==> src/rtl/cpu_ctrl_pkg.sv <==
// cpu_ctrl_pkg: shared encodings for the multi-cycle control path.
//   - FSM state encoding (also exported on the debug bus)
//   - RV32I opcode constants for the supported subset
//   - ALU function codes, pc_src / wb_sel / trap_cause codes
//   - opcode_legal(): membership test for the supported opcode set
package cpu_ctrl_pkg;

  typedef enum logic [2:0] {
    FETCH  = 3'd0,
    DECODE = 3'd1,
    EXEC   = 3'd2,
    MEM    = 3'd3,
    WB     = 3'd4,
    TRAP   = 3'd5
  } state_e;

  localparam logic [6:0] OPC_R      = 7'b0110011;
  localparam logic [6:0] OPC_IALU   = 7'b0010011;
  localparam logic [6:0] OPC_LOAD   = 7'b0000011;
  localparam logic [6:0] OPC_STORE  = 7'b0100011;
  localparam logic [6:0] OPC_BRANCH = 7'b1100011;
  localparam logic [6:0] OPC_JAL    = 7'b1101111;
  localparam logic [6:0] OPC_LUI    = 7'b0110111;

  typedef enum logic [3:0] {
    ALU_ADD  = 4'd0,
    ALU_SUB  = 4'd1,
    ALU_AND  = 4'd2,
    ALU_OR   = 4'd3,
    ALU_XOR  = 4'd4,
    ALU_SLL  = 4'd5,
    ALU_SRL  = 4'd6,
    ALU_SRA  = 4'd7,
    ALU_SLT  = 4'd8,
    ALU_SLTU = 4'd9
  } alu_op_e;

  localparam logic [1:0] PC_PLUS4  = 2'd0;
  localparam logic [1:0] PC_BRANCH = 2'd1;
  localparam logic [1:0] PC_JUMP   = 2'd2;

  localparam logic [1:0] WB_ALU  = 2'd0;
  localparam logic [1:0] WB_MEM  = 2'd1;
  localparam logic [1:0] WB_PC4  = 2'd2;
  localparam logic [1:0] WB_IMM  = 2'd3;

  localparam logic [1:0] CAUSE_NONE    = 2'd0;
  localparam logic [1:0] CAUSE_ILLEGAL = 2'd1;
  localparam logic [1:0] CAUSE_TIMEOUT = 2'd2;

  function automatic logic opcode_legal(input logic [6:0] opc);
    case (opc)
      OPC_R, OPC_IALU, OPC_LOAD, OPC_STORE,
      OPC_BRANCH, OPC_JAL, OPC_LUI: opcode_legal = 1'b1;
      default:                      opcode_legal = 1'b0;
    endcase
  endfunction

endpackage

==> src/rtl/multicycle_ctrl_unit_alu_op_decode.sv <==
// alu_op_decode: combinational opcode/funct3/funct7b5 -> ALU function.
//   opcode_i   : registered instr[6:0]
//   funct3_i   : registered instr[14:12]
//   funct7b5_i : registered instr[30]
//   alu_op_o   : ALU function code (cpu_ctrl_pkg::alu_op_e)
module alu_op_decode
  import cpu_ctrl_pkg::*;
(
  input  logic [6:0] opcode_i,
  input  logic [2:0] funct3_i,
  input  logic       funct7b5_i,
  output logic [3:0] alu_op_o
);

  always_comb begin
    alu_op_o = ALU_ADD;
    case (opcode_i)
      OPC_R, OPC_IALU: begin
        case (funct3_i)
          // ADDI has no SUB form: bit 30 is part of the immediate there
          3'b000:  alu_op_o = (opcode_i == OPC_R && funct7b5_i) ? ALU_SUB : ALU_ADD;
          3'b001:  alu_op_o = ALU_SLL;
          3'b010:  alu_op_o = ALU_SLT;
          3'b011:  alu_op_o = ALU_SLTU;
          3'b100:  alu_op_o = ALU_XOR;
          3'b101:  alu_op_o = funct7b5_i ? ALU_SRA : ALU_SRL;
          3'b110:  alu_op_o = ALU_OR;
          default: alu_op_o = ALU_AND;
        endcase
      end
      OPC_BRANCH: begin
        case (funct3_i[2:1])
          2'b10:   alu_op_o = ALU_SLT;
          2'b11:   alu_op_o = ALU_SLTU;
          default: alu_op_o = ALU_SUB;
        endcase
      end
      default: alu_op_o = ALU_ADD;
    endcase
  end

endmodule

==> src/rtl/multicycle_ctrl_unit.sv <==
// multicycle_ctrl_unit: FETCH/DECODE/EXEC/MEM/WB sequencer sharing one
// memory port, with ready handshake + bus timeout, illegal-opcode trap and
// a retired-instruction counter.
//   clk, reset                : clock, synchronous active-high reset
//   opcode, funct3, funct7b5  : instruction fields (captured in DECODE)
//   br_taken                  : branch condition during EXEC
//   mem_ready                 : memory completes current request
//   mem_req/mem_we/addr_sel   : memory port control
//   ir_we/pc_we/pc_src        : IR and PC update control
//   alu_op/alu_src            : ALU control
//   reg_wr/wb_sel             : register write-back control
//   state_o/instret/trap/trap_cause : status and debug
module multicycle_ctrl_unit
  import cpu_ctrl_pkg::*;
#(
  parameter int unsigned ALU_OP_W    = 4,
  parameter int unsigned TIMEOUT_W   = 8,
  parameter int unsigned TIMEOUT_MAX = 255,
  parameter int unsigned CNT_W       = 32
) (
  input  logic                clk,
  input  logic                reset,
  input  logic [6:0]          opcode,
  input  logic [2:0]          funct3,
  input  logic                funct7b5,
  input  logic                br_taken,
  input  logic                mem_ready,
  output logic                mem_req,
  output logic                mem_we,
  output logic                addr_sel,
  output logic                ir_we,
  output logic                pc_we,
  output logic [1:0]          pc_src,
  output logic [ALU_OP_W-1:0] alu_op,
  output logic                alu_src,
  output logic                reg_wr,
  output logic [1:0]          wb_sel,
  output logic [2:0]          state_o,
  output logic [CNT_W-1:0]    instret,
  output logic                trap,
  output logic [1:0]          trap_cause
);

  localparam logic [TIMEOUT_W-1:0] WAIT_LIMIT = TIMEOUT_W'(TIMEOUT_MAX - 1);

  state_e               state_q, state_d;
  logic [6:0]           opc_q, opc_d;
  logic [2:0]           f3_q, f3_d;
  logic                 f7b5_q, f7b5_d;
  logic [TIMEOUT_W-1:0] wait_q, wait_d;
  logic [CNT_W-1:0]     instret_q, instret_d;
  logic                 trap_q, trap_d;
  logic [1:0]           cause_q, cause_d;

  logic [3:0] dec_op;
  logic       req_s, we_s, irwe_s, pcwe_s, regwr_s;
  logic       hs, timeout_hit;

  alu_op_decode u_alu_op_decode (
    .opcode_i   (opc_q),
    .funct3_i   (f3_q),
    .funct7b5_i (f7b5_q),
    .alu_op_o   (dec_op)
  );

  // Request is a pure function of state, so the handshake and the timeout
  // decision can be resolved once, ahead of the per-state logic.
  assign req_s       = (state_q == FETCH) || (state_q == MEM);
  assign hs          = req_s && mem_ready;
  assign timeout_hit = req_s && !mem_ready && (wait_q == WAIT_LIMIT);

  always_comb begin
    state_d   = state_q;
    opc_d     = opc_q;
    f3_d      = f3_q;
    f7b5_d    = f7b5_q;
    instret_d = instret_q;
    trap_d    = trap_q;
    cause_d   = cause_q;
    wait_d    = hs ? '0 : (req_s ? wait_q + TIMEOUT_W'(1) : wait_q);

    we_s     = 1'b0;
    irwe_s   = 1'b0;
    pcwe_s   = 1'b0;
    regwr_s  = 1'b0;
    addr_sel = 1'b0;
    pc_src   = PC_PLUS4;
    alu_op   = '0;
    alu_src  = 1'b0;
    wb_sel   = WB_ALU;

    case (state_q)
      FETCH: begin
        if (hs) begin
          irwe_s  = 1'b1;
          pcwe_s  = 1'b1;
          state_d = DECODE;
        end else if (timeout_hit) begin
          state_d = TRAP;
          trap_d  = 1'b1;
          cause_d = CAUSE_TIMEOUT;
        end
      end
      DECODE: begin
        opc_d  = opcode;
        f3_d   = funct3;
        f7b5_d = funct7b5;
        if (opcode_legal(opcode)) begin
          state_d = EXEC;
        end else begin
          state_d = TRAP;
          trap_d  = 1'b1;
          cause_d = CAUSE_ILLEGAL;
        end
      end
      EXEC: begin
        alu_op = ALU_OP_W'(dec_op);
        case (opc_q)
          OPC_R:    state_d = WB;
          OPC_IALU: begin alu_src = 1'b1; state_d = WB;  end
          OPC_LOAD,
          OPC_STORE: begin alu_src = 1'b1; state_d = MEM; end
          OPC_BRANCH: begin
            if (br_taken) begin
              pcwe_s = 1'b1;
              pc_src = PC_BRANCH;
            end
            instret_d = instret_q + CNT_W'(1);
            state_d   = FETCH;
          end
          OPC_JAL: begin
            pcwe_s  = 1'b1;
            pc_src  = PC_JUMP;
            state_d = WB;
          end
          OPC_LUI: state_d = WB;
          default: begin
            state_d = TRAP;
            trap_d  = 1'b1;
            cause_d = CAUSE_ILLEGAL;
          end
        endcase
      end
      MEM: begin
        addr_sel = 1'b1;
        we_s     = (opc_q == OPC_STORE);
        if (hs) begin
          if (opc_q == OPC_STORE) begin
            instret_d = instret_q + CNT_W'(1);
            state_d   = FETCH;
          end else begin
            state_d = WB;
          end
        end else if (timeout_hit) begin
          state_d = TRAP;
          trap_d  = 1'b1;
          cause_d = CAUSE_TIMEOUT;
        end
      end
      WB: begin
        regwr_s = 1'b1;
        case (opc_q)
          OPC_LOAD: wb_sel = WB_MEM;
          OPC_JAL:  wb_sel = WB_PC4;
          OPC_LUI:  wb_sel = WB_IMM;
          default:  wb_sel = WB_ALU;
        endcase
        instret_d = instret_q + CNT_W'(1);
        state_d   = FETCH;
      end
      TRAP:    state_d = TRAP;
      default: state_d = FETCH;
    endcase
  end

  always_ff @(posedge clk) begin
    if (reset) begin
      state_q   <= FETCH;
      opc_q     <= '0;
      f3_q      <= '0;
      f7b5_q    <= 1'b0;
      wait_q    <= '0;
      instret_q <= '0;
      trap_q    <= 1'b0;
      cause_q   <= CAUSE_NONE;
    end else begin
      state_q   <= state_d;
      opc_q     <= opc_d;
      f3_q      <= f3_d;
      f7b5_q    <= f7b5_d;
      wait_q    <= wait_d;
      instret_q <= instret_d;
      trap_q    <= trap_d;
      cause_q   <= cause_d;
    end
  end

  // Strobes are forced low while reset is held, independent of state.
  assign mem_req    = req_s   & ~reset;
  assign mem_we     = we_s    & ~reset;
  assign ir_we      = irwe_s  & ~reset;
  assign pc_we      = pcwe_s  & ~reset;
  assign reg_wr     = regwr_s & ~reset;
  assign state_o    = state_q;
  assign instret    = instret_q;
  assign trap       = trap_q;
  assign trap_cause = cause_q;

endmodule

==> config.mk <==
export PLATFORM = ihp-sg13g2
export DESIGN_NAME = multicycle_ctrl_unit
export DESIGN_NICKNAME = d
export VERILOG_FILES = /design/src/rtl/cpu_ctrl_pkg.sv /design/src/rtl/multicycle_ctrl_unit_alu_op_decode.sv /design/src/rtl/multicycle_ctrl_unit.sv
export SDC_FILE = /design/constraint.sdc
export NUM_CORES = 1
export LEC_CHECK = 0
export ABC_AREA = 1
export ABC_CLOCK_PERIOD_IN_PS = 2000
export BUFFER_PORTS_ARGS = -buffer_cell sg13g2_buf_1
export CAP_MARGIN = 15
export CORE_UTILIZATION = 55
export CTS_CLUSTER_DIAMETER = 60
export CTS_CLUSTER_SIZE = 7
export DETAILED_ROUTE_END_ITERATION = 7
export PLACE_DENSITY_LB_ADDON = 0.3
export SLEW_MARGIN = 25
export SYNTH_ARGS = -nofsm -noshare
export SYNTH_HDL_FRONTEND = slang
export SYNTH_SLANG_ARGS = --single-unit
export TNS_END_PERCENT = 1
==> constraint.sdc <==
create_clock -name clk -period 2 [get_ports clk]
set_clock_uncertainty 0.1 [all_clocks]
set_input_delay 0.6 -clock clk [delete_from_list [all_inputs] [get_ports clk]]
set_output_delay 0.6 -clock clk [all_outputs]
set_load 0.05 [all_outputs]
==> results of run 1 <==
## where the power goes
part	switching, mW	internal, mW	total (mW)
Clock	0.331	0.612	0.943
Sequential	0.0845	1.76	1.84
Combinational	0.458	0.189	0.648
Total	0.874	2.56	3.43
## metrics by stage
| stage | instances | hold slack [ns] | setup slack, ns | util [%] | instance area [um2] |
|---|---|---|---|---|---|
| finish | 571 | 0.193 | -0.0212 | 74.2 | 7320 |
| detailed placement | 533 | 0.189 | 0.0120 | 66.9 | 6600 |
| floorplan | 456 | 0.166 | -0.108 | - | 6010 |
| global placement | 533 | 0.182 | 0.0785 | 66.9 | 6600 |
| CTS | 564 | 0.195 | -0.0381 | 72.7 | 7170 |
| global route | 571 | 0.214 | -0.169 | 74.2 | 7320 |
## critical path: stages, from the launching register on
cell and delay, ns:
dfrbpq_2 0.19, nand2_2 0.06, nor3_2 0.13, buf_2 0.12, buf_2 0.08, nand3_1 0.10
buf_2 0.11, o21ai_1 0.11, nand2_2 0.08, nor2_2 0.11, nand2_2 0.08, nor2_2 0.09
nand2_2 0.08, inv_4 0.03, nand4_1 0.13, nor2_2 0.12, nand3_1 0.10, nand2_1 0.06
nor2_2 0.04
## worst max-delay path by stage
stage / slack (ns) / end / cells past startpoint / startpoint
after floorplan: -0.11 / mem_we / 2 / reset
after global placement: 0.08 / instret[30] / 14 / mem_ready
after detailed placement: 0.01 / instret[31] / 13 / mem_ready
after CTS: -0.04 / mem_we / 7 / opc_q[0]
after global routing: -0.17 / instret[31] / 18 / opc_q[1]
final: -0.02 / instret[31] / 18 / opc_q[1]
## placed cells by master, fill, tap and decap left out
cell type,count
and2_2,1
or4_1,1
nand2b_2,1
o21ai_1,23
tiehi,57
nor2_2,14
a21oi_2,1
nor3_1,40
nor3_2,5
a21oi_1,33
inv_1,60
nand3_1,17
dfrbpq_1,54
nand2_1,48
and2_1,3
inv_4,3
buf_1,82
dfrbpq_2,3
nor4_2,1
nand4_1,10
nor2b_1,10
xnor2_1,3
and3_1,4
buf_2,7
nor4_1,1
nor2_1,49
nand2_2,9
buf_4,6
a21o_1,1
inv_2,3
buf_8,21
## state kept, by name (all words and copies together), names as in the netlist
signal      flops
trap_cause      2
instret        32
f7b5_q          1
wait_q          8
state_o         3
f3_q            3
trap            1
opc_q           7
## per-layer routing
| metal | global-route usage [%] | vias up | share of wire (%) | wire length, um |
|---|---|---|---|---|
| Metal2 | 23.8 | 1312 | 57 | 6240 |
| Metal5 | 0 | - | 0 | 0 |
| Metal1 | - | 1639 | - | - |
| Metal3 | 11.5 | 92 | 39 | 4280 |
| Metal4 | 0.128 | 0 | 4.6 | 510 |
## area by class of cell
cell class	count	area, um2	share of cell area (%)
tie	57	414	5.65
sequential	57	2800	38.2
clock inverter	7	38.1	0.521
timing repair buffer	99	849	11.6
inverter	59	343	4.69
multi-input combinational	275	2480	33.9
clock buffer	17	392	5.36
## kinds of logic (layout without fill, tap and decap cells)
kind of cell | after synthesis | after routing | synth area share (%)
XOR/XNOR | 3 | 3 | 0.778
AO/OA/AOI/OAI | 58 | 58 | 9.46
flip-flops | 57 | 57 | 49.9
AND/OR/NAND/NOR | 214 | 214 | 32.7
other | 1 | 57 | 0.130
buffers and inverters | 67 | 182 | 7.10
## repair_timing
| action | CTS | global route |
|---|---|---|
| endpoints found under the setup margin | 11 | 26 |
| pin swaps | 5 | 10 |
| hold buffers | 0 | 0 |
| setup buffers | 7 | 7 |
| gates resized for setup | 24 | 24 |
==> results.yml, run 1 <==
status:
  status: "complete, but fails checks"
  violations: "fanout limit, setup timing"
timing:
  fin_ws_ns: -0.0212
  report.final.setup_viol: 6
  final-hold-violation-count: 0
  fanout_violations: 1
  fmax_ghz: 0.495
  rsz0062_at_grt: "yes"
  slew_violations: 0
  period_needed_ns: 2.02
  setup_tns_ns: -0.0716
  relSlewSlack_pct: 90.6
  worstMarginPinSlew_ns: 0.237
  finalCritPeriodShare_pct: 101
setup_path:
  crit_type: "reg -> reg"
  r2r_setup_slack_ns: -0.02
  cp_max_fo: 5
  rr_startpoint: "opc_q[1]"
  crit_required_ns: 2.11
  critPathLaunchType: "flip-flop"
  end_kind: "flip-flop"
  reg2reg_to: "instret[31]"
  reg2reg_depth: 18
  crit_arrival_ns: 2.13
floorplan:
  die_height_um: 136
  core_um2: 9860
  ios: 68
  num_tap_cells: 0
  dieArea_um2: 18500
  die_w_um: 136
  std_cell_rows: 26
  start_util_pct: 56.8
detailed_routing:
  drcViolationCount: 0
  totalWireLength_um: 11000
  ant_nets: 0
  wl_per_cell_um: 19.3
  first_pass_iters: 4
  drt-vias-per-instance: 5.33
  routed-via-count: 3043
  drt_iter0_markers: 305
logic_synthesis:
  synth_top_area_share_pct: 49.9
  netlist_top_cells_area: "dfrbpq_1 50%, nor2_1 7.5%, nor3_1 6.8%, nand2_1 6.7%, a21oi_1 5.5%"
  synth_ff_type: "dfrbpq_1"
  ys_seq_area_share_pct: 49.9
  yosysMostFrequentCell: "nor2_1"
  synth_cell_types: 25
  syn_avg_cell_area_um2: 14.0
  yosysTopAreaCell: "dfrbpq_1"
  yosysWarnings: 1
  yosys-top-cells-count: "58 x nor2_1, 57 x dfrbpq_1, 55 x inv_1, 52 x nand2_1, 42 x nor3_1"
  synth_area_um2: 5600
  synth_seq_cells: 57
  syn_inst: 400
hold_path:
  worstHoldPathCells: 2
  min-delay-start: "f7b5_q"
  hold_class: "reg -> reg"
  hold_path_end: "f7b5_q"
power:
  power_density_nw_per_um2: 470
  leakage_nw: 197
  finalPower_mw: 3.43
  ir_drop_mv: 5.67
run:
  maxCapViolCount: 0
layout:
  fillers: 467
  nets: 581
  n_antenna_cell: 0
  drive_gt1_share_pct: 13.1
  areaGrowthSynthToFinish_pct: 30.7
clock_network:
  numClockSinks: 57
  numCtsBuffers: 17
  clk_path_buf_depth: 2
  h-tree-depth: 4
  clkTransAtPathRegs_ns: 0.03
  cts_root_buf: "buf_4"
  clk_latency_ns: 0.33
  cts_tree: "done"
grt:
  grt_antenna_before_repair: 0
  overflow: 0
  track_usage_pct: 8.46
  grt_pass1_wl_um: 17300
  grt_pass1_vias: 2866
  grt_max_degree: 17
placement:
  gp_congestion: 0.489
  io_buffers: 67
  hpwl_um: 8470
Power figures use the tool's default switching activity.
==> run 2, diff against run 1 <==
--- a/config.mk
+++ b/config.mk
@@ -14,6 +14,7 @@
 export CTS_CLUSTER_SIZE = 7
 export DETAILED_ROUTE_END_ITERATION = 7
 export PLACE_DENSITY_LB_ADDON = 0.3
+export REMOVE_ABC_BUFFERS = 1
 export SLEW_MARGIN = 25
 export SYNTH_ARGS = -nofsm -noshare
 export SYNTH_HDL_FRONTEND = slang
==> run 2 against run 1 <==
  * The run still ends with fanout limit, setup timing unresolved
  * Combinational power fell by 0.8%
  * Sequential share of layout area is 0.55 points higher
  * Wire length is 1.5% higher
==> results.yml, run 2 (synthesis gave the netlist of run 1 again) <==
floorplan:
  start_util_pct: 56.8
  die_w_um: 136
  dieArea_um2: 18500
  die_height_um: 136
  core_um2: 9860
  std_cell_rows: 26
  num_tap_cells: 0
  ios: 68
layout:
  seq_area_um2: 2800
  n_antenna_cell: 0
  final_common_cell: "buf_1"
  drive_gt1_share_pct: 13.1
  final_cell_mix: "71 x buf_1, 58 x inv_1, 57 x tiehi"
  nets: 569
  final_cells: 559
  multi_input_area_um2: 2470
  largest_register_ffs: 32
  areaGrowthSynthToFinish_pct: 28.8
  fillers: 468
  design_area_um2: 7210
setup_path:
  critPathLaunchType: "flip-flop"
  cp_max_fo: 4
  crit_arrival_ns: 1.31
  reg2reg_depth: 15
  cp_top_family: "simple AND/OR/NAND/NOR gates"
  reg2reg_to: "instret[31]"
  cp_num_buf_inv: 3
  crit_chain: "nand2_2 -> nor3_2 -> buf_2 -> nand2_2 -> nor2_2 -> inv_2 -> a21o_1 -> a21oi_2 -> buf_8"
  critical_path.max_stage_delay_ns: 0.19
  critPathMostFrequentCell: "nand2_2"
  crit_required_ns: 1.30
  end_kind: "primary output"
  critPathSlowestCell: "dfrbpq_2"
  rr_startpoint: "opc_q[1]"
  r2r_setup_slack_ns: 0.05
  crit_type: "reg -> out"
grt:
  grt_pass1_wl_um: 17500
  track_usage_pct: 8.63
  grt_antenna_before_repair: 0
  grt_pass1_vias: 2937
  grt_max_degree: 17
  overflow: 0
placement:
  gp_congestion: 0.502
  hpwl_um: 8860
  dpl-instance-area_um2: 6600
  numPlacedInstances: 532
  io_buffers: 67
status:
  violations: "fanout limit, setup timing"
  status: "complete, but fails checks"
detailed_routing:
  routed-via-count: 3052
  top_layer: "Metal4"
  wl_per_cell_um: 20.0
  first_pass_iters: 4
  drt-vias-per-instance: 5.46
  dr_wl_metal4_um: 579
  ant_nets: 0
  metal2Wirelength_um: 6130
  totalWireLength_um: 11200
  drcViolationCount: 0
  drt_iter0_markers: 238
  wl_metal3_um: 4480
timing:
  fanout_violations: 1
  worstMarginPinSlew_ns: 0.233
  slew_violations: 0
  final-hold-violation-count: 0
  fin_ws_ns: -0.00779
  period_needed_ns: 2.01
  fmax_ghz: 0.498
  rsz0062_at_grt: "yes"
  relSlewSlack_pct: 90.7
  finalCritPeriodShare_pct: 100
  report.final.setup_viol: 1
power:
  leakage_nw: 202
  power_density_nw_per_um2: 476
  ir_drop_mv: 5.62
clock_network:
  clk_latency_ns: 0.33
  clkTransAtPathRegs_ns: 0.03
  cts_tree: "done"
  clk_path_buf_depth: 2
  h-tree-depth: 4
  numCtsBuffers: 17
  cts_root_buf: "buf_4"
  numClockSinks: 57
hold_path:
  worstHoldPathCells: 2
  hold_path_end: "f7b5_q"
  min-delay-start: "f7b5_q"
  hold_class: "reg -> reg"
run:
  maxCapViolCount: 0
-- run 2: changes by cell type in the layout (fill, tap and decap cells not counted), sizes merged --
cell,change
buf,-12
-- run 2: area by class of cell --
cell class / count / area share, %
sequential: 57 / 38.8
clock inverter: 7 / 0.528
clock buffer: 17 / 5.43
inverter: 59 / 4.75
tie: 57 / 5.74
multi-input combinational: 275 / 34.2
timing repair buffer: 87 / 10.5
-- run 2: per-layer routing --
layer,up-vias,global-route usage (%)
Metal5,-,0
Metal4,0,0.358
Metal3,99,11.9
Metal2,1345,23.8
Metal1,1608,-
-- run 2: through the flow --
| step | hold WS, ns | utilization, % | power [mW] | worst slack, ns | TNS (ns) |
|---|---|---|---|---|---|
| finish | 0.192 | 73.2 | 3.44 | -0.00779 | -0.00779 |
| global route | 0.209 | 73.2 | 3.59 | -0.129 | -0.975 |
| CTS | 0.193 | 72.2 | 3.43 | -0.0481 | -0.109 |
| detailed placement | 0.183 | 66.9 | 2.46 | -0.0172 | -0.0336 |
| global placement | 0.183 | 66.9 | 2.44 | 0.0817 | 0 |
| floorplan | 0.167 | - | 2.26 | -0.294 | -0.294 |
-- run 2: how the worst max path moves through the flow --
stage	from	endpoint	slack, ns	depth (start not counted)
after floorplan	state_o[2]	pc_we	-0.29	7
after global placement	mem_ready	instret[30]	0.08	14
after detailed placement	mem_ready	instret[31]	-0.02	14
after CTS	state_o[2]	pc_we	-0.05	8
after global routing	opc_q[1]	instret[31]	-0.13	16
final	opc_q[1]	alu_op[0]	-0.008	9
-- run 2: power by group --
group          switching, mW  internal [mW]
logic                  0.463          0.179
clock network          0.339          0.611
registers             0.0839           1.76
total                  0.887           2.55
-- run 2: worst reg2reg max path, stage delays in order (launching register included) --
cell and delay, ns:
dfrbpq_2 0.19, nand2_2 0.06, nor3_2 0.09, buf_2 0.12
nand3_1 0.16, o21ai_1 0.15, nand2_2 0.09, nor2_2 0.13
nand2_2 0.08, nor2_2 0.11, nand2_2 0.09, inv_4 0.04
nand4_1 0.13, nor2_2 0.12, a21oi_1 0.09, nor2_1 0.09
-- run 2: timing repair --
action | CTS | global route
gates resized for setup | 21 | 21
endpoints found under the setup margin | 11 | 22
setup buffers | 1 | 2
pin swaps | 2 | 5
hold buffers | 0 | 0
gates cloned | 0 | 0
